**config.mk**
```make
export PLATFORM = asap7
export DESIGN_NAME = ctrl_spi_master
export DESIGN_NICKNAME = d
export VERILOG_FILES = /design/src/rtl/ctrl_spi_master.sv
export SDC_FILE = /design/constraint.sdc
export NUM_CORES = 1
export LEC_CHECK = 0
export BUFFER_PORTS_ARGS = -buffer_cell BUFx2_ASAP7_75t_R
export CAP_MARGIN = 20
export CORE_MARGIN = 3
export CORE_UTILIZATION = 30
export CORNER = TC
export CTS_BUF_LIST = BUFx8_ASAP7_75t_R
export DETAILED_ROUTE_END_ITERATION = 10
export SYNTH_ARGS = -nofsm -noshare
export SYNTH_HDL_FRONTEND = slang
export SYNTH_SLANG_ARGS = --single-unit
```
**constraint.sdc**
```tcl
# times in ps, capacitances in fF
create_clock -name clk -period 449 [get_ports clk]
set_input_delay 22.45 -clock clk [delete_from_list [all_inputs] [get_ports clk]]
set_output_delay 22.45 -clock clk [all_outputs]
set_load 5 [all_outputs]
```
**src/rtl/ctrl_spi_master.sv**
```systemverilog
`timescale 1ns / 1ps
// ctrl_spi_master
//   SPI master (mode 0, MSB first) that sends one frame of control values to the
//   analog-controls slave. CTRL_SS_n stays low for the whole frame. A frame is
//   LEAD (HALF cycles), 2*HALF cycles per bit, TRAIL (HALF cycles), then a GAP
//   of 2*HALF cycles with SS_n high. done pulses for one cycle at the end of GAP.
//
// Optional feature: define CTRL_SPI_CHECKSUM_EN to append one BITS-wide byte
//   after the last channel. It holds the sum of all channel values mod 2^BITS.
//   When the macro is undefined there is no checksum byte and no adder.
//
// Ports:
//   clk        in   single clock, rising edge
//   reset      in   asynchronous, active-high
//   ch_data    in   N_CH*BITS packed channel values, channel 0 in the MSBs
//   go         in   frame request, accepted only while idle
//   busy       out  high from frame acceptance until done
//   done       out  one-cycle pulse at the end of the inter-frame gap
//   CTRL_SCLK  out  SPI clock, idles low
//   CTRL_MOSI  out  SPI data
//   CTRL_SS_n  out  frame select, active low
module ctrl_spi_master #(
  parameter int BITS  = 8,
  parameter int N_CH  = 8,
  parameter int fCLK  = 50_000_000,
  parameter int fSCLK = 1_000_000
) (
  input  logic                 clk,
  input  logic                 reset,
  input  logic [N_CH*BITS-1:0] ch_data,
  input  logic                 go,
  output logic                 busy,
  output logic                 done,
  output logic                 CTRL_SCLK,
  output logic                 CTRL_MOSI,
  output logic                 CTRL_SS_n
);

  localparam int HALF = fCLK / (2 * fSCLK);
`ifdef CTRL_SPI_CHECKSUM_EN
  localparam int NBITS = (N_CH + 1) * BITS;
`else
  localparam int NBITS = N_CH * BITS;
`endif
  // Half-period counter must reach 2*HALF-1 for the gap.
  localparam int HW = $clog2(2 * HALF);
  localparam int BW = $clog2(NBITS + 1);

  if (HALF < 1 || 2 * HALF * fSCLK != fCLK) begin : g_bad_half
    $error("ctrl_spi_master: fCLK/(2*fSCLK) must be an integer >= 1");
  end

  typedef enum logic [2:0] {StIdle, StLead, StShift, StTrail, StGap} state_e;

  state_e           r_state;
  logic [HW-1:0]    r_hcnt;
  logic [BW-1:0]    r_bcnt;
  logic [NBITS-1:0] r_sreg;
  logic             r_sclk;
  logic             r_mosi;
  logic             r_ss_n;
  logic             r_busy;
  logic             r_done;

  state_e           w_state_nxt;
  logic [HW-1:0]    w_hcnt_nxt;
  logic [BW-1:0]    w_bcnt_nxt;
  logic [NBITS-1:0] w_sreg_nxt;
  logic             w_sclk_nxt;
  logic             w_mosi_nxt;
  logic             w_ss_n_nxt;
  logic             w_busy_nxt;
  logic             w_done_nxt;

  logic             w_hcnt_zero;
  logic             w_last_bit;
  logic             w_accept;
  logic [NBITS-1:0] w_frame;

  assign w_hcnt_zero = (r_hcnt == '0);
  assign w_last_bit  = (r_bcnt == BW'(1));
  assign w_accept    = go && !r_busy;

`ifdef CTRL_SPI_CHECKSUM_EN
  logic [BITS-1:0] w_csum;

  // Summed from the same ch_data value that is latched, so it matches the frame.
  always_comb begin
    w_csum = '0;
    for (int i = 0; i < N_CH; i++) begin
      w_csum = w_csum + ch_data[i*BITS +: BITS];
    end
  end

  assign w_frame = {ch_data, w_csum};
`else
  assign w_frame = ch_data;
`endif

  // State and datapath registers.
  always_ff @(posedge clk or posedge reset) begin
    if (reset) begin
      r_state <= StIdle;
      r_hcnt  <= '0;
      r_bcnt  <= '0;
      r_sreg  <= '0;
      r_sclk  <= 1'b0;
      r_mosi  <= 1'b0;
      r_ss_n  <= 1'b1;
      r_busy  <= 1'b0;
      r_done  <= 1'b0;
    end else begin
      r_state <= w_state_nxt;
      r_hcnt  <= w_hcnt_nxt;
      r_bcnt  <= w_bcnt_nxt;
      r_sreg  <= w_sreg_nxt;
      r_sclk  <= w_sclk_nxt;
      r_mosi  <= w_mosi_nxt;
      r_ss_n  <= w_ss_n_nxt;
      r_busy  <= w_busy_nxt;
      r_done  <= w_done_nxt;
    end
  end

  // Next-state logic.
  always_comb begin
    w_state_nxt = r_state;
    unique case (r_state)
      StIdle:  if (w_accept) w_state_nxt = StLead;
      StLead:  if (w_hcnt_zero) w_state_nxt = StShift;
      StShift: if (w_hcnt_zero && r_sclk && w_last_bit) w_state_nxt = StTrail;
      StTrail: if (w_hcnt_zero) w_state_nxt = StGap;
      StGap:   if (w_hcnt_zero) w_state_nxt = StIdle;
      default: w_state_nxt = StIdle;
    endcase
  end

  // Next values of the counters, shift register and registered outputs.
  always_comb begin
    w_hcnt_nxt = r_hcnt;
    w_bcnt_nxt = r_bcnt;
    w_sreg_nxt = r_sreg;
    w_sclk_nxt = r_sclk;
    w_mosi_nxt = r_mosi;
    w_ss_n_nxt = r_ss_n;
    w_busy_nxt = r_busy;
    w_done_nxt = 1'b0;
    unique case (r_state)
      StIdle: begin
        if (w_accept) begin
          w_sreg_nxt = w_frame;
          w_bcnt_nxt = BW'(NBITS);
          w_hcnt_nxt = HW'(HALF - 1);
          w_ss_n_nxt = 1'b0;
          w_sclk_nxt = 1'b0;
          w_mosi_nxt = w_frame[NBITS-1];
          w_busy_nxt = 1'b1;
        end
      end
      StLead: begin
        if (w_hcnt_zero) begin
          w_sclk_nxt = 1'b1;
          w_hcnt_nxt = HW'(HALF - 1);
        end else begin
          w_hcnt_nxt = r_hcnt - 1'b1;
        end
      end
      StShift: begin
        if (w_hcnt_zero) begin
          w_hcnt_nxt = HW'(HALF - 1);
          if (r_sclk) begin
            // Falling edge: advance to the next bit, except after the last one.
            w_sclk_nxt = 1'b0;
            w_bcnt_nxt = r_bcnt - 1'b1;
            if (!w_last_bit) begin
              w_sreg_nxt = r_sreg << 1;
              w_mosi_nxt = r_sreg[NBITS-2];
            end
          end else begin
            w_sclk_nxt = 1'b1;
          end
        end else begin
          w_hcnt_nxt = r_hcnt - 1'b1;
        end
      end
      StTrail: begin
        if (w_hcnt_zero) begin
          w_ss_n_nxt = 1'b1;
          w_hcnt_nxt = HW'(2 * HALF - 1);
        end else begin
          w_hcnt_nxt = r_hcnt - 1'b1;
        end
      end
      StGap: begin
        if (w_hcnt_zero) begin
          w_done_nxt = 1'b1;
          w_busy_nxt = 1'b0;
        end else begin
          w_hcnt_nxt = r_hcnt - 1'b1;
        end
      end
      default: begin
        w_hcnt_nxt = '0;
        w_bcnt_nxt = '0;
        w_sclk_nxt = 1'b0;
        w_ss_n_nxt = 1'b1;
        w_busy_nxt = 1'b0;
      end
    endcase
  end

  assign busy      = r_busy;
  assign done      = r_done;
  assign CTRL_SCLK = r_sclk;
  assign CTRL_MOSI = r_mosi;
  assign CTRL_SS_n = r_ss_n;

endmodule
```
==> Yosys cells after proc, flatten, opt, wreduce, memory -nomap -nowiden <==
Index checks and enable logic that the tools add are counted.
{ "totals": {"ff_bits": 84, "output_inout_bits": 5} }
{ "op_classes": {"n_addsub": 2, "n_eq_ne": 14, "mux": 36, "bitwise_logic": 4, "n_reduce_logical": 19} }
{ "op_table": {"columns": ["cell", "count"], "rows": [
  ["63-bit two-way mux", 4],
  ["63-bit case mux with 2 select lines", 1],
  ["6-bit two-way mux", 4],
  ["6-bit case mux with 4 select lines", 1],
  ["7-bit two-way mux", 3],
  ["7-bit case mux with 3 select lines", 1],
  ["2-bit inequality test, second input constant", 9],
  ["3-bit two-way mux", 5],
  ["3-bit case mux with 5 select lines", 1],
  ["1-bit two-way mux", 12],
  ["5-bit AND reduction", 2],
  ["3-bit OR reduction", 3],
  ["4-bit AND reduction", 2],
  ["7-bit by 1-bit equality test with 1-bit output, second input constant", 1],
  ["7-bit by 1-bit subtractor with 7-bit output, second input constant", 1],
  ["3-bit by 2-bit equality test with 1-bit output, second input constant", 2],
  ["6-bit logical NOT", 1],
  ["1-bit case mux with 3 select lines", 2],
  ["3-bit AND reduction", 2],
  ["6-bit by 1-bit subtractor with 6-bit output, second input constant", 1],
  ["1-bit NOT", 4],
  ["1-bit case mux with 4 select lines", 1],
  ["2-bit OR reduction", 2],
  ["3-bit by 1-bit equality test with 1-bit output, second input constant", 1],
  ["other kinds (7)", 9]
]} }

==> Depth between registers and ports, before layout <==
Gate-level depths: netlist (run 1).
{ "logic_depth": {"word_depth": 5, "ltp_mapped": 9, "ltp_nobuf": 5} }

==> Worst setup path after synthesis (run 1) <==
No wires, ideal clock.
{ "synth_timing": {"kind": "flip-flop to flip-flop", "startpoint": "register r_hcnt[0]", "endpoint": "register r_sreg[60]", "setup_time_ps": 21.9, "arrival_time_ps": 264.6, "t_required_ps": 427.1, "path_slack_ps": 162.5, "path_stages_with_launch": 8, "path_buffers": 2, "synth_period_minus_slack_ps": 286.5, "cell_sequence": "DFFASRHQNx1 > AND3x4 > NAND2x2 > OA21x2 > BUFx6f > NOR2x2 > BUFx12f > AOI21x1"} }
{ "synth_via": {"elab_chain_cells": 3} }
{ "synth_lines": {"columns": ["item", "line", "text"], "rows": [
  ["start, declared", "56", "logic [HW-1:0] r_hcnt;"],
  ["start signal, assigned", "114", "r_hcnt <= w_hcnt_nxt;"],
  ["6-bit logical NOT", "80", "assign w_hcnt_zero = (r_hcnt == '0);"],
  ["2-bit inequality test (no source line)", null, null],
  ["5-bit AND reduction (no source line)", null, null],
  ["end signal, assigned", "116", "r_sreg <= w_sreg_nxt;"],
  ["end, declared", "58", "logic [NBITS-1:0] r_sreg;"]
]} }
Every way passes these cells.
A chain may end at the register's enable or synchronous reset.

==> Worst setup path in the final report (run 1) <==
{ "layout_timing": {"startpoint": "register r_state[1]", "endpoint": "register r_sreg[54]"} }
{ "layout_via": {"elab_chain_cells": 3} }
{ "layout_lines": {"columns": ["item", "line", "text"], "rows": [
  ["start, declared", "55", "state_e r_state;"],
  ["start signal, assigned", "103", "r_state <= StIdle;"],
  ["start signal, assigned", "113", "r_state <= w_state_nxt;"],
  ["3-bit by 2-bit equality test with 1-bit output or 3-bit logical NOT (tied branches)", "148", "unique case (r_state)"],
  ["2-bit inequality test (no source line) or 2-bit nonzero test (tied branches)", null, null],
  ["5-bit AND reduction (no source line)", null, null]
]} }
Several ways; a longest one is shown, not always the timed one.

==> results of run 1 <==
==> path summary, 6_finish.rpt <==
path | startpoint | end | slack (ps)
worst max-delay path | r_state[1] | r_sreg[54] | 50
min in group asynchronous | reset | r_sreg[12] | 12
worst max register to register | r_state[1] | r_sreg[54] | 50
worst min register to register | CTRL_SS_n | CTRL_SS_n | 60
max in group asynchronous | reset | r_sreg[40] | 315
worst min-delay path | ch_data[44] | r_sreg[44] | 2
==> layout make-up <==
| type | count | area, um^2 |
|---|---|---|
| well taps | 112 | 3.266 |
| tie cells | 84 | 3.674 |
| multi-input cells | 350 | 35.30 |
| clock buffers | 9 | 1.575 |
| inverters | 19 | 0.8602 |
| repair buffers | 100 | 7.771 |
| fillers | 1135 | 149.5 |
| clock inverters | 7 | 0.5249 |
| flip-flops and latches | 84 | 31.84 |
==> where the power goes <==
part | leakage (uW) | internal (uW) | switching (uW)
registers | 0.0154 | 380 | 74.2
clock network | 0.00271 | 74.4 | 82.5
logic | 0.0374 | 267 | 303
total | 0.0555 | 722 | 460
==> cell families (layout without fill, tap and decap cells) <==
family / Yosys count / after routing / synth area share [%]
xor+xnor: 1 / 1 / 0.2219
flops: 84 / 84 / 44.05
simple gates: 115 / 115 / 14.70
fa+ha+maj: 2 / 2 / 0.3630
other cells: 1 / 84 / 0.06051
compound gates: 232 / 232 / 33.54
buf+inv: 58 / 135 / 7.059
==> per-stage QoR <==
| stage | hold WS (ps) | instance area, um^2 | std cells |
|---|---|---|---|
| 2_1_floorplan | 32.53 | 75.92 | 576 |
| 3_3_place_gp | 51.18 | 81.25 | 729 |
| 3_5_place_dp | 50.15 | 81.25 | 729 |
| 4_1_cts | 0.2011 | 83.50 | 747 |
| 5_1_grt | 0.1349 | 84.81 | 765 |
| 6_report | 2.296 | 84.81 | 765 |
==> registers in the layout, summed over array words and instances, names as in the netlist <==
signal,flops
r_sreg,63
r_bcnt,7
r_hcnt,6
r_state,3
CTRL_MOSI,1
CTRL_SCLK,1
CTRL_SS_n,1
busy,1
done,1
==> routing by layer <==
layer	vias up	track usage (%)	routed length, um	share of wire, %
M1	1948	-	-	-
M2	2872	9.062	634	40
M3	269	6.546	663	42
M4	50	2.072	158	10
M5	0	2.343	110	7.0
M6	0	0	0	0
M7	-	0	0	0
==> Yosys cell counts <==
| library cell | n |
|---|---|
| AND2x2 | 7 |
| AND2x4 | 3 |
| AND3x1 | 12 |
| AND3x2 | 1 |
| AND3x4 | 1 |
| AND4x1 | 4 |
| AND5x1 | 1 |
| AO21x1 | 72 |
| AO221x1 | 1 |
| AO22x1 | 3 |
| AO32x1 | 5 |
| AOI211x1 | 1 |
| AOI21x1 | 64 |
| AOI22x1 | 1 |
| BUFx12f | 6 |
| BUFx2 | 24 |
| BUFx3 | 6 |
| BUFx4f | 1 |
| BUFx6f | 2 |
| DFFASRHQNx1 | 84 |
| INVx1 | 18 |
| INVx2 | 1 |
| MAJx2 | 2 |
| NAND2x1 | 9 |
| NAND2x2 | 1 |
| NOR2x1 | 64 |
| NOR2x2 | 1 |
| OA211x2 | 4 |
| OA21x2 | 72 |
| OA22x2 | 1 |
| OAI21x1 | 3 |
| OAI22x1 | 5 |
| OR2x2 | 2 |
| OR3x1 | 6 |
| OR4x1 | 2 |
| OR5x1 | 1 |
| TIEHIx1 | 1 |
| XNOR2x2 | 1 |
==> worst min-delay path: stages <==
cell     delay, ps
BUFx2           16
NOR2x1           9
AO21x1          16
AOI21x1          9
==> timing repair <==
item,CTS,global route
gates resized for setup,0,0
setup endpoints to repair,0,0
hold endpoints to repair,5,18
hold buffers,2,18
==> metrics.csv, run 1 <==
stage,metric,value,unit
critical_path,worst_setup_path_end_kind,flip-flop,
route,vias,5139,
synthesis,netlist.area_leader.share,44.05,%
timing,tightestPinTransition,214.3,ps
placed_design,dp.final_hpwl,1095,um
clock_network,tritoncts,done,
critical_path,arrival,446,ps
global_route,vias_in_the_first_global_route,4703,
global_route,groute.usage.overall,4.024,%
route,finalWirelength,1567,um
timing,least_setup_slack_across_all_paths_after_layout,50.46,ps
timing,slew_headroom,33.02,%
power_and_ir_drop,power.density_cell_area,13940,nW/um^2
timing,timing.final.max_slew_violations,0,
placed_design,portBuffers,71,
synthesis,syn_area_per_cell,0.1466,um^2
critical_path,cp_top_family,compound AO/OA/AOI/OAI gates,
synthesis,synth-seq-area-share,44.05,%
floorplanning,io_pins,72,
power_and_ir_drop,vdd_ir_drop_max,3965,uV
clock_network,clkLatencyLatePin,55,ps
floorplanning,floorplan.initialDensity,30.85,%
synthesis,netlist_area,72.29,um^2
critical_path,buffer_and_inverter_count_on_the_worst_path,2,
outcome,run_status,completed,
critical_path,cp_cell_sequence,INVx2 -> NAND2x1 -> OA21x2 -> BUFx3 -> OA21x2 -> AOI21x1,
critical_path,top_fanout_value_on_the_critical_path,64,
critical_path,critical_path_cell_count,6,
power_and_ir_drop,fin_total_pwr,1182,uW
critical_path,reg2regPathDepth,6,
layout,area_delta_synth_final,17.33,%
clock_network,cts_inserted_buffers,9,
global_route,globalRoute.totalOverflow,0,
route,vias_per_cell,6.718,
timing,layout_min_cycle_time,398.5,ps
route,ant_nets,0,
route,drt_pre_antenna_iters,4,
timing,timing.final.crit_share,88.76,%
power_and_ir_drop,cellLeakagePower,0.05554,uW
layout,fin_util,36.19,%
timing,grt_setup_unrepaired,no,
synthesis,synth_warnings,1,
critical_path,critical_path.slowest_cell,DFFASRHQNx1,
synthesis,postSynthRegisterBits,84,
clock_network,clk_transition_reported_paths,18,ps
clock_network,cts-htree-levels,3,
route,detailedRoute.firstIterationViolations,110,
floorplanning,design.die.area,463.2,um^2
placed_design,pre_cts_slack,54.66,ps
clock_network,cts_root_buffer,BUFx8,
timing,timing.final.setup_violations,0,
worst_hold_path,cells_on_worst_hold_path,4,
route,routed_wire_length_per_instance,2.048,um
critical_path,cpPeakStageDelay,89,ps
layout,final_cell_mix,"BUFx2 (91), DFFASRHQNx1 (84), TIEHIx1 (84), OA21x2 (72), AO21x1 (72)",
layout,mostFrequentLayoutCell,BUFx2,
synthesis,synth.lib_cells_used.distinct,38,
placed_design,finalWeightedCongestion,0.5185,
floorplanning,core,234.3,um^2
global_route,grt_pass1_wl,2416,um
floorplanning,die_h,21.52,um
clock_network,cts_num_sinks,84,
synthesis,synth_cells,493,
floorplanning,die-width,21.52,um
critical_path,setup_crit_path_kind,flip-flop to flip-flop,
layout,drive_above_1_share,32.62,%
route,drcViolationCount,0,
timing,final.setup.tns,0,ps
timing,clock.fmax,2.509,GHz
timing,timing.final.hold_violations,0,
clock_network,postCtsSetupBuffers,0,
layout,antenna_cells,0,
critical_path,cp_common_cell,OA21x2,
timing,fin_worst_skew,3.374,ps
global_route,largest_net_degree_at_the_start_of_global_routing,125,
critical_path,start_kind,flip-flop,
worst_hold_path,hold_path.class,primary input to flip-flop,
run,maxCapViolCount,0,
synthesis,ys_top_cells_by_area,"DFFASRHQNx1 (44%), AOI21x1 (10%), OA21x2 (10%)",
critical_path,worst-endpoint-required,497,ps
clock_network,cts-root-to-sink-buffers,2,
floorplanning,floorplan.rows,56,
layout,fin_nets,715,
synthesis,synth_area_leader_cell,DFFASRHQNx1,
(Power assumes the default switching activity.)
==> inputs of run 2 (changes only) <==
--- a/config.mk
+++ b/config.mk
@@ -7,7 +7,7 @@
 export LEC_CHECK = 0
 export BUFFER_PORTS_ARGS = -buffer_cell BUFx2_ASAP7_75t_R
 export CAP_MARGIN = 20
-export CORE_MARGIN = 3
+export CORE_MARGIN = 1
 export CORE_UTILIZATION = 30
 export CORNER = TC
 export CTS_BUF_LIST = BUFx8_ASAP7_75t_R
==> metrics.csv, run 2 (synthesis gave the netlist of run 1 again) <==
stage,metric,value,unit,change
timing,tightestPinTransition,401.7,ps,+187.4 ps
power_and_ir_drop,p_seq_share,38.1,%,-0.3 points
critical_path,endpoint,r_sreg[4],,
layout,final_area,84.86,um^2,about the same
power_and_ir_drop,power.density_cell_area,14090,nW/um^2,+1.1%
timing,timing.final.hold_violations,0,,unchanged
floorplanning,design.die.area,307.0,um^2,-34%
global_route,grt_use_m3,11.05,%,+4.5 points
route,m2Wirelength,581,um,-8.4%
timing,timing.final.setup_violations,0,,unchanged
power_and_ir_drop,clockPowerShare,14.2,%,+0.9 points
route,m4_length,102,um,-35%
critical_path,regToRegStartpoint,r_state[2],,
route,vias,5106,,-0.64%
clock_network,cts-htree-levels,3,,unchanged
clock_network,cts_num_sinks,84,,unchanged
critical_path,start_kind,flip-flop,,
timing,slew_headroom,-25.54,%,-59 points
route,ant_nets,0,,unchanged
layout,largest_reg_flops,63,,unchanged
global_route,global_route.peak_usage_layer,M2,,
layout,largest_registers,"r_sreg x63, r_bcnt x7, r_hcnt x6",,
timing,timing.final.max_slew_violations,67,,+67
power_and_ir_drop,pwr-share-comb,47.7,%,-0.6 points
critical_path,cp_top_family,flip-flops,,
outcome,failing_checks,slew limit,,
timing,timing.final.crit_share,95.96,%,+7.2 points
power_and_ir_drop,cellLeakagePower,0.05540,uW,-0.24%
floorplanning,floorplan.initialDensity,30.41,%,-0.44 points
floorplanning,core,237.7,um^2,+1.4%
layout,drive_above_1_share,31.73,%,-0.89 points
critical_path,arrival,461,ps,+15 ps
route,wl_m3,699,um,+5.4%
route,routed_wire_length_per_instance,1.882,um,-8.1%
critical_path,ff_to_ff_setup_slack,18,ps,-32 ps
floorplanning,io_pins,72,,unchanged
timing,clock.fmax,2.321,GHz,-7.5%
placed_design,dp.final_hpwl,957.3,um,-13%
power_and_ir_drop,fin_total_pwr,1196,uW,+1.2%
power_and_ir_drop,power_switching_share,38.66,%,-0.25 points
global_route,vias_in_the_first_global_route,4799,,+2.0%
critical_path,cpPeakStageDelay,100,ps,+11 ps
floorplanning,die-width,17.52,um,-19%
global_route,grt_pass1_wl,2368,um,-2.0%
critical_path,critical_path.slowest_cell,DFFASRHQNx1,,
critical_path,cp_cell_sequence,AND2x4 -> AND2x4 -> BUFx6f -> NOR2x1 -> AO21x1 -> AOI21x1,,
critical_path,worst-endpoint-required,479,ps,-18 ps
layout,fin_nets,705,,-1.4%
route,detailedRoute.firstIterationViolations,116,,+5.5%
timing,grt_setup_unrepaired,no,,
worst_hold_path,hold_path.class,primary input to flip-flop,,
critical_path,worst_setup_path_end_kind,flip-flop,,
timing,fin_worst_skew,3.523,ps,+0.1488 ps
floorplanning,floorplan.rows,57,,+1.8%
critical_path,critical_path_cell_count,6,,unchanged
route,drcViolationCount,0,,unchanged
global_route,groute.usage.overall,5.814,%,+1.8 points
placed_design,pre_cts_slack,74.31,ps,+19.65 ps
critical_path,r2r_end,r_sreg[4],,
timing,layout_min_cycle_time,430.9,ps,+32.34 ps
layout,area_delta_synth_final,17.39,%,about the same
clock_network,clk_transition_reported_paths,19,ps,about the same
critical_path,buffer_and_inverter_count_on_the_worst_path,1,,-1
route,drt_pre_antenna_iters,4,,unchanged
placed_design,place_area,80.89,um^2,-0.45%
clock_network,cts-root-to-sink-buffers,2,,unchanged
layout,antenna_cells,0,,unchanged
global_route,largest_net_degree_at_the_start_of_global_routing,125,,unchanged
route,finalWirelength,1425,um,-9.1%
placed_design,finalWeightedCongestion,0.5571,,+7.4%
timing,least_setup_slack_across_all_paths_after_layout,18.12,ps,-32.34 ps
global_route,globalRoute.totalOverflow,0,,unchanged
critical_path,reg2regPathDepth,6,,unchanged
timing,final.setup.tns,0,ps,unchanged
critical_path,top_fanout_value_on_the_critical_path,124,,+94%
route,vias_per_cell,6.745,,+0.41%
power_and_ir_drop,internal_power,733.4,uW,+1.6%
critical_path,setup_crit_path_kind,flip-flop to flip-flop,,
critical_path,critPathLaunch,r_state[2],,
clock_network,clkLatencyLatePin,55,ps,about the same
run,maxCapViolCount,0,,unchanged
critical_path,cp_common_cell,AND2x4,,
layout,final_cell_mix,"DFFASRHQNx1 (84), TIEHIx1 (84), BUFx2 (82), OA21x2 (72), AO21x1 (72)",,
clock_network,cts_root_buffer,BUFx8,,
outcome,run_status,"finished, violations left",,
placed_design,portBuffers,71,,unchanged
clock_network,tritoncts,done,,
clock_network,cts_inserted_buffers,9,,unchanged
layout,fin_util,35.70,%,-0.49 points
clock_network,postCtsSetupBuffers,0,,unchanged
floorplanning,die_h,17.52,um,-19%
global_route,globalRoutem4Util,2.258,%,+0.19 points
power_and_ir_drop,vdd_ir_drop_max,2879,uV,-27%
global_route,m2_usage,13.82,%,+4.8 points
power_and_ir_drop,switching_power,462.3,uW,+0.50%
layout,max_flop_register,r_sreg,,
==> run 2: cell count changes in the layout (fill, tap and decap cells not counted), sizes merged <==
cell     before  now
INV          26   24
BUF         109  100
CKINVDC       0    1
==> run 2: worst register-to-register path, stage by stage, from the launching register on <==
cell and delay, ps:
DFFASRHQNx1 100, AND2x4 37, AND2x4 20, BUFx6f 38, NOR2x1 164, AO21x1 32
AOI21x1 14
==> run 2: per-layer routing <==
layer / share of wire (%) / up-vias
M1: - / 1928
M2: 41 / 2913
M7: 0 / -
M4: 7.2 / 45
M6: 0 / 0
M5: 2.8 / 0
M3: 49 / 220
==> run 2: metrics by stage <==
| step | hold slack, ps | instances |
|---|---|---|
| finish | 1.530 | 757 |
| global route | 0.03231 | 757 |
| CTS | 0.3078 | 747 |
| detailed placement | 51.66 | 728 |
| global placement | 50.58 | 728 |
| floorplan | 32.53 | 576 |
==> run 2: power by group through the flow <==
stage	Clock, uW	Combinational (uW)	Sequential (uW)
CTS	174	565	457
finish	170	570	456
detailed placement	0	562	462
floorplan	0	547	446
global route	181	597	464
global placement	0	553	461
==> run 2: how the worst min path moves through the flow <==
stage | from | endpoint | slack (ps) | cells past startpoint
finish | ch_data[41] | r_sreg[41] | 2 | 4
floorplan | ch_data[0] | r_sreg[0] | 33 | 1
global route | ch_data[51] | r_sreg[51] | 0.03 | 4
CTS | ch_data[24] | r_sreg[24] | 0.3 | 4
detailed placement | ch_data[0] | r_sreg[0] | 52 | 2
global placement | ch_data[0] | r_sreg[0] | 51 | 2
==> run 2: what timing repair did <==
item / CTS / global route
hold buffers: 3 / 8
setup endpoints to repair: 0 / 0
hold endpoints to repair: 3 / 29
gates resized for setup: 0 / 0
==> run 2: cell type report <==
cell class	instances	area [um^2]
flip-flops and latches	84	31.84
multi-input cells	350	35.30
inverters	19	0.8748
tie cells	84	3.674
well taps	114	3.324
clock buffers	10	1.750
clock inverters	6	0.7727
fillers	1152	152.8
repair buffers	90	7.319
==> inputs of run 3 (changes only) <==
--- a/config.mk
+++ b/config.mk
@@ -5,13 +5,17 @@
 export SDC_FILE = /design/constraint.sdc
 export NUM_CORES = 1
 export LEC_CHECK = 0
+export ABC_AREA = 1
 export BUFFER_PORTS_ARGS = -buffer_cell BUFx2_ASAP7_75t_R
 export CAP_MARGIN = 20
+export CELL_PAD_IN_SITES_DETAIL_PLACEMENT = 0
+export CELL_PAD_IN_SITES_GLOBAL_PLACEMENT = 2
 export CORE_MARGIN = 1
 export CORE_UTILIZATION = 30
 export CORNER = TC
 export CTS_BUF_LIST = BUFx8_ASAP7_75t_R
 export DETAILED_ROUTE_END_ITERATION = 10
+export PLACE_DENSITY_LB_ADDON = 0.1
 export SYNTH_ARGS = -nofsm -noshare
 export SYNTH_HDL_FRONTEND = slang
 export SYNTH_SLANG_ARGS = --single-unit
==> metrics.csv, run 3 <==
stage,metric,value,unit,change
placed_design,finalWeightedCongestion,0.5125,,-8.0%
route,ant_nets,0,,unchanged
timing,timing.final.setup_violations,0,,unchanged
synthesis,synth_area_leader_cell,DFFASRHQNx1,,
timing,grt_setup_unrepaired,no,,
timing,tightestPinTransition,201.7,ps,-200.1 ps
floorplanning,design.die.area,341.3,um^2,+11%
timing,timing.final.hold_violations,0,,unchanged
power_and_ir_drop,cellLeakagePower,0.07112,uW,+28%
global_route,groute.usage.overall,5.611,%,-0.20 points
critical_path,setup_crit_path_kind,flip-flop to flip-flop,,
clock_network,clkLatencyLatePin,56,ps,about the same
critical_path,critPathLaunch,r_hcnt[0],,
clock_network,cts_inserted_buffers,9,,unchanged
timing,timing.final.crit_share,83.38,%,-13 points
route,routed_wire_length_per_instance,1.938,um,+2.9%
outcome,run_status,completed,,
placed_design,cell_count_after_placement,771,,+5.9%
critical_path,start_kind,flip-flop,,
synthesis,synth-seq-area-share,39.10,%,-4.9 points
timing,final.setup.tns,0,ps,unchanged
clock_network,postCtsSetupBuffers,0,,unchanged
synthesis,synth_common_cells,"OAI21x1 (87), DFFASRHQNx1 (84), NOR2x1 (77)",,
layout,antenna_cells,0,,unchanged
floorplanning,core,265.9,um^2,+12%
layout,area_delta_synth_final,13.29,%,
floorplanning,floorplan.rows,60,,+5.3%
layout,largest_reg_flops,63,,unchanged
timing,layout_min_cycle_time,374.4,ps,-56.50 ps
critical_path,worst_setup_path_end_kind,flip-flop,,
critical_path,arrival,422,ps,-39 ps
power_and_ir_drop,vdd_ir_drop_max,1898,uV,-34%
floorplanning,floorplan.initialDensity,30.62,%,+0.21 points
timing,worst_hold_slack,9.455,ps,+7.925 ps
synthesis,synth.lib_cells_used.distinct,28,,-26%
global_route,globalRoute.totalOverflow,0,,unchanged
clock_network,clk_transition_reported_paths,20,ps,about the same
floorplanning,die_h,18.48,um,+5.4%
clock_network,ctsResizeCount,0,,unchanged
global_route,globalRoutem4Util,1.905,%,-0.35 points
timing,slew_headroom,36.98,%,+63 points
clock_network,cts-root-to-sink-buffers,2,,unchanged
critical_path,worst-endpoint-required,497,ps,+18 ps
synthesis,synth_ff_type,DFFASRHQNx1,,
clock_network,cts_num_sinks,84,,unchanged
critical_path,reg2regPathDepth,7,,+1
global_route,largest_net_degree_at_the_start_of_global_routing,97,,-22%
run,maxCapViolCount,0,,unchanged
critical_path,top_fanout_value_on_the_critical_path,64,,-48%
synthesis,syn_area_per_cell,0.1539,um^2,+5.0%
synthesis,synth_cells,529,,+7.3%
synthesis,netlist.area_leader.share,39.10,%,-4.9 points
synthesis,ys_top_cells_by_area,"DFFASRHQNx1 (39%), NAND3x1 (13%), OAI21x1 (12%)",,
route,drcViolationCount,0,,unchanged
global_route,grt_pass1_wl,2492,um,+5.2%
timing,timing.final.max_slew_violations,0,,-100%
global_route,grt_use_m3,10.86,%,-0.19 points
power_and_ir_drop,fin_total_pwr,384.5,uW,-68%
layout,drive_above_1_share,17.94,%,-14 points
worst_hold_path,hold_path.class,primary input to async pin,,
critical_path,r2r_end,r_sreg[16],,
clock_network,tritoncts,done,,
critical_path,endpoint,r_sreg[16],,
synthesis,postSynthRegisterBits,84,,unchanged
layout,final_area,92.25,um^2,+8.7%
clock_network,cts-htree-levels,3,,unchanged
route,drt_pre_antenna_iters,3,,-1
placed_design,portBuffers,71,,unchanged
layout,mostFrequentLayoutCell,OAI21x1,,
critical_path,regToRegStartpoint,r_hcnt[0],,
route,detailedRoute.firstIterationViolations,97,,-16%
placed_design,dp.final_hpwl,1006,um,+5.1%
placed_design,place_area,89.70,um^2,+11%
power_and_ir_drop,power.density_cell_area,4168,nW/um^2,-70%
critical_path,ff_to_ff_setup_slack,75,ps,+56 ps
timing,clock.fmax,2.671,GHz,+15%
route,finalWirelength,1529,um,+7.3%
synthesis,synth_warnings,1,,unchanged
clock_network,cts-hold-fix-buffers,2,,-1
timing,fin_worst_skew,3.354,ps,-0.1686 ps
route,vias_per_cell,6.440,,-4.5%
layout,max_flop_register,r_sreg,,
layout,layout.filler_cells,1262,,+9.5%
layout,post_layout_nonfiller_instances,789,,+4.2%
synthesis,netlist_area,81.43,um^2,+13%
synthesis,cell_with_the_most_instances_after_synthesis,OAI21x1,,
global_route,global_route.peak_usage_layer,M2,,
global_route,m2_usage,13.08,%,-0.74 points
clock_network,cts_root_buffer,BUFx8,,
route,vias,5081,,-0.49%
synthesis,synth-async-reset-ratio,100.0,%,unchanged
layout,final_cell_mix,"OAI21x1 (87), DFFASRHQNx1 (84), TIEHIx1 (84), NOR2x1 (77), BUFx2 (73)",,
global_route,vias_in_the_first_global_route,4953,,+3.2%
floorplanning,die-width,18.48,um,+5.4%
floorplanning,io_pins,72,,unchanged
layout,fin_nets,731,,+3.7%
layout,largest_registers,"r_sreg x63, r_bcnt x7, r_hcnt x6",,
## run 3: kinds of logic after synthesis
kind of cell / Yosys count / synth area share, %
AOI/OAI and AO/OA: 170 / 24.10
other: 1 / 0.05372
xor gates and xnor gates: 2 / 0.3939
buffers and inverters: 66 / 7.466
DFF: 84 / 39.10
and+or+nand+nor: 206 / 28.88
## run 3: worst min path at each step
| stage | endpoint | cells after the start | startpoint |
|---|---|---|---|
| 6_report | r_sreg[37] | 3 | reset |
| 5_1_grt | r_sreg[20] | 5 | ch_data[20] |
| 4_1_cts | r_sreg[20] | 5 | ch_data[20] |
| 3_5_place_dp | r_hcnt[5] | 1 | r_hcnt[5] |
| 3_3_place_gp | r_hcnt[5] | 1 | r_hcnt[5] |
| 2_1_floorplan | r_sreg[0] | 3 | ch_data[0] |
## run 3: report_power, final
group          switching, uW  internal (uW)  leakage, uW  total, uW
sequential                 0            180       0.0167        180
combinational           23.1           15.3       0.0515       38.5
clock                   89.9           76.4      0.00288        166
total                    113            271       0.0711        384
## run 3: metal layers
layer,part of all wire [%],wire length [um]
M5,4.0,61
M6,0,0
M7,0,0
M4,6.0,92
M3,48,737
M2,42,638
## run 3: through the flow
stage                     setup WS, ps  utilization, %
after detailed placement         92.52           33.73
final                            74.62           34.69
after CTS                        90.64           34.69
after floorplan                  105.7               -
after global placement           98.46           33.73
after global routing             67.67           34.69
## run 3: critical path, cell delays in order, from the launching register on
cell and delay [ps]:
DFFASRHQNx1 79, NAND2x2 33, NOR2x2 28, NAND2x2 24
OAI21x1 32, BUFx6f 59, NAND3x1 53, OAI21x1 17
## run 3: final cells by class
type / count / area, um^2 / area share (%)
multi-input cells: 378 / 43.46 / 47.12
well taps: 120 / 3.499 / 3.793
inverters: 28 / 1.283 / 1.391
repair buffers: 79 / 6.080 / 6.591
clock inverters: 7 / 0.8311 / 0.9009
clock buffers: 9 / 1.575 / 1.707
tie cells: 84 / 3.674 / 3.983
flip-flops and latches: 84 / 31.84 / 34.52
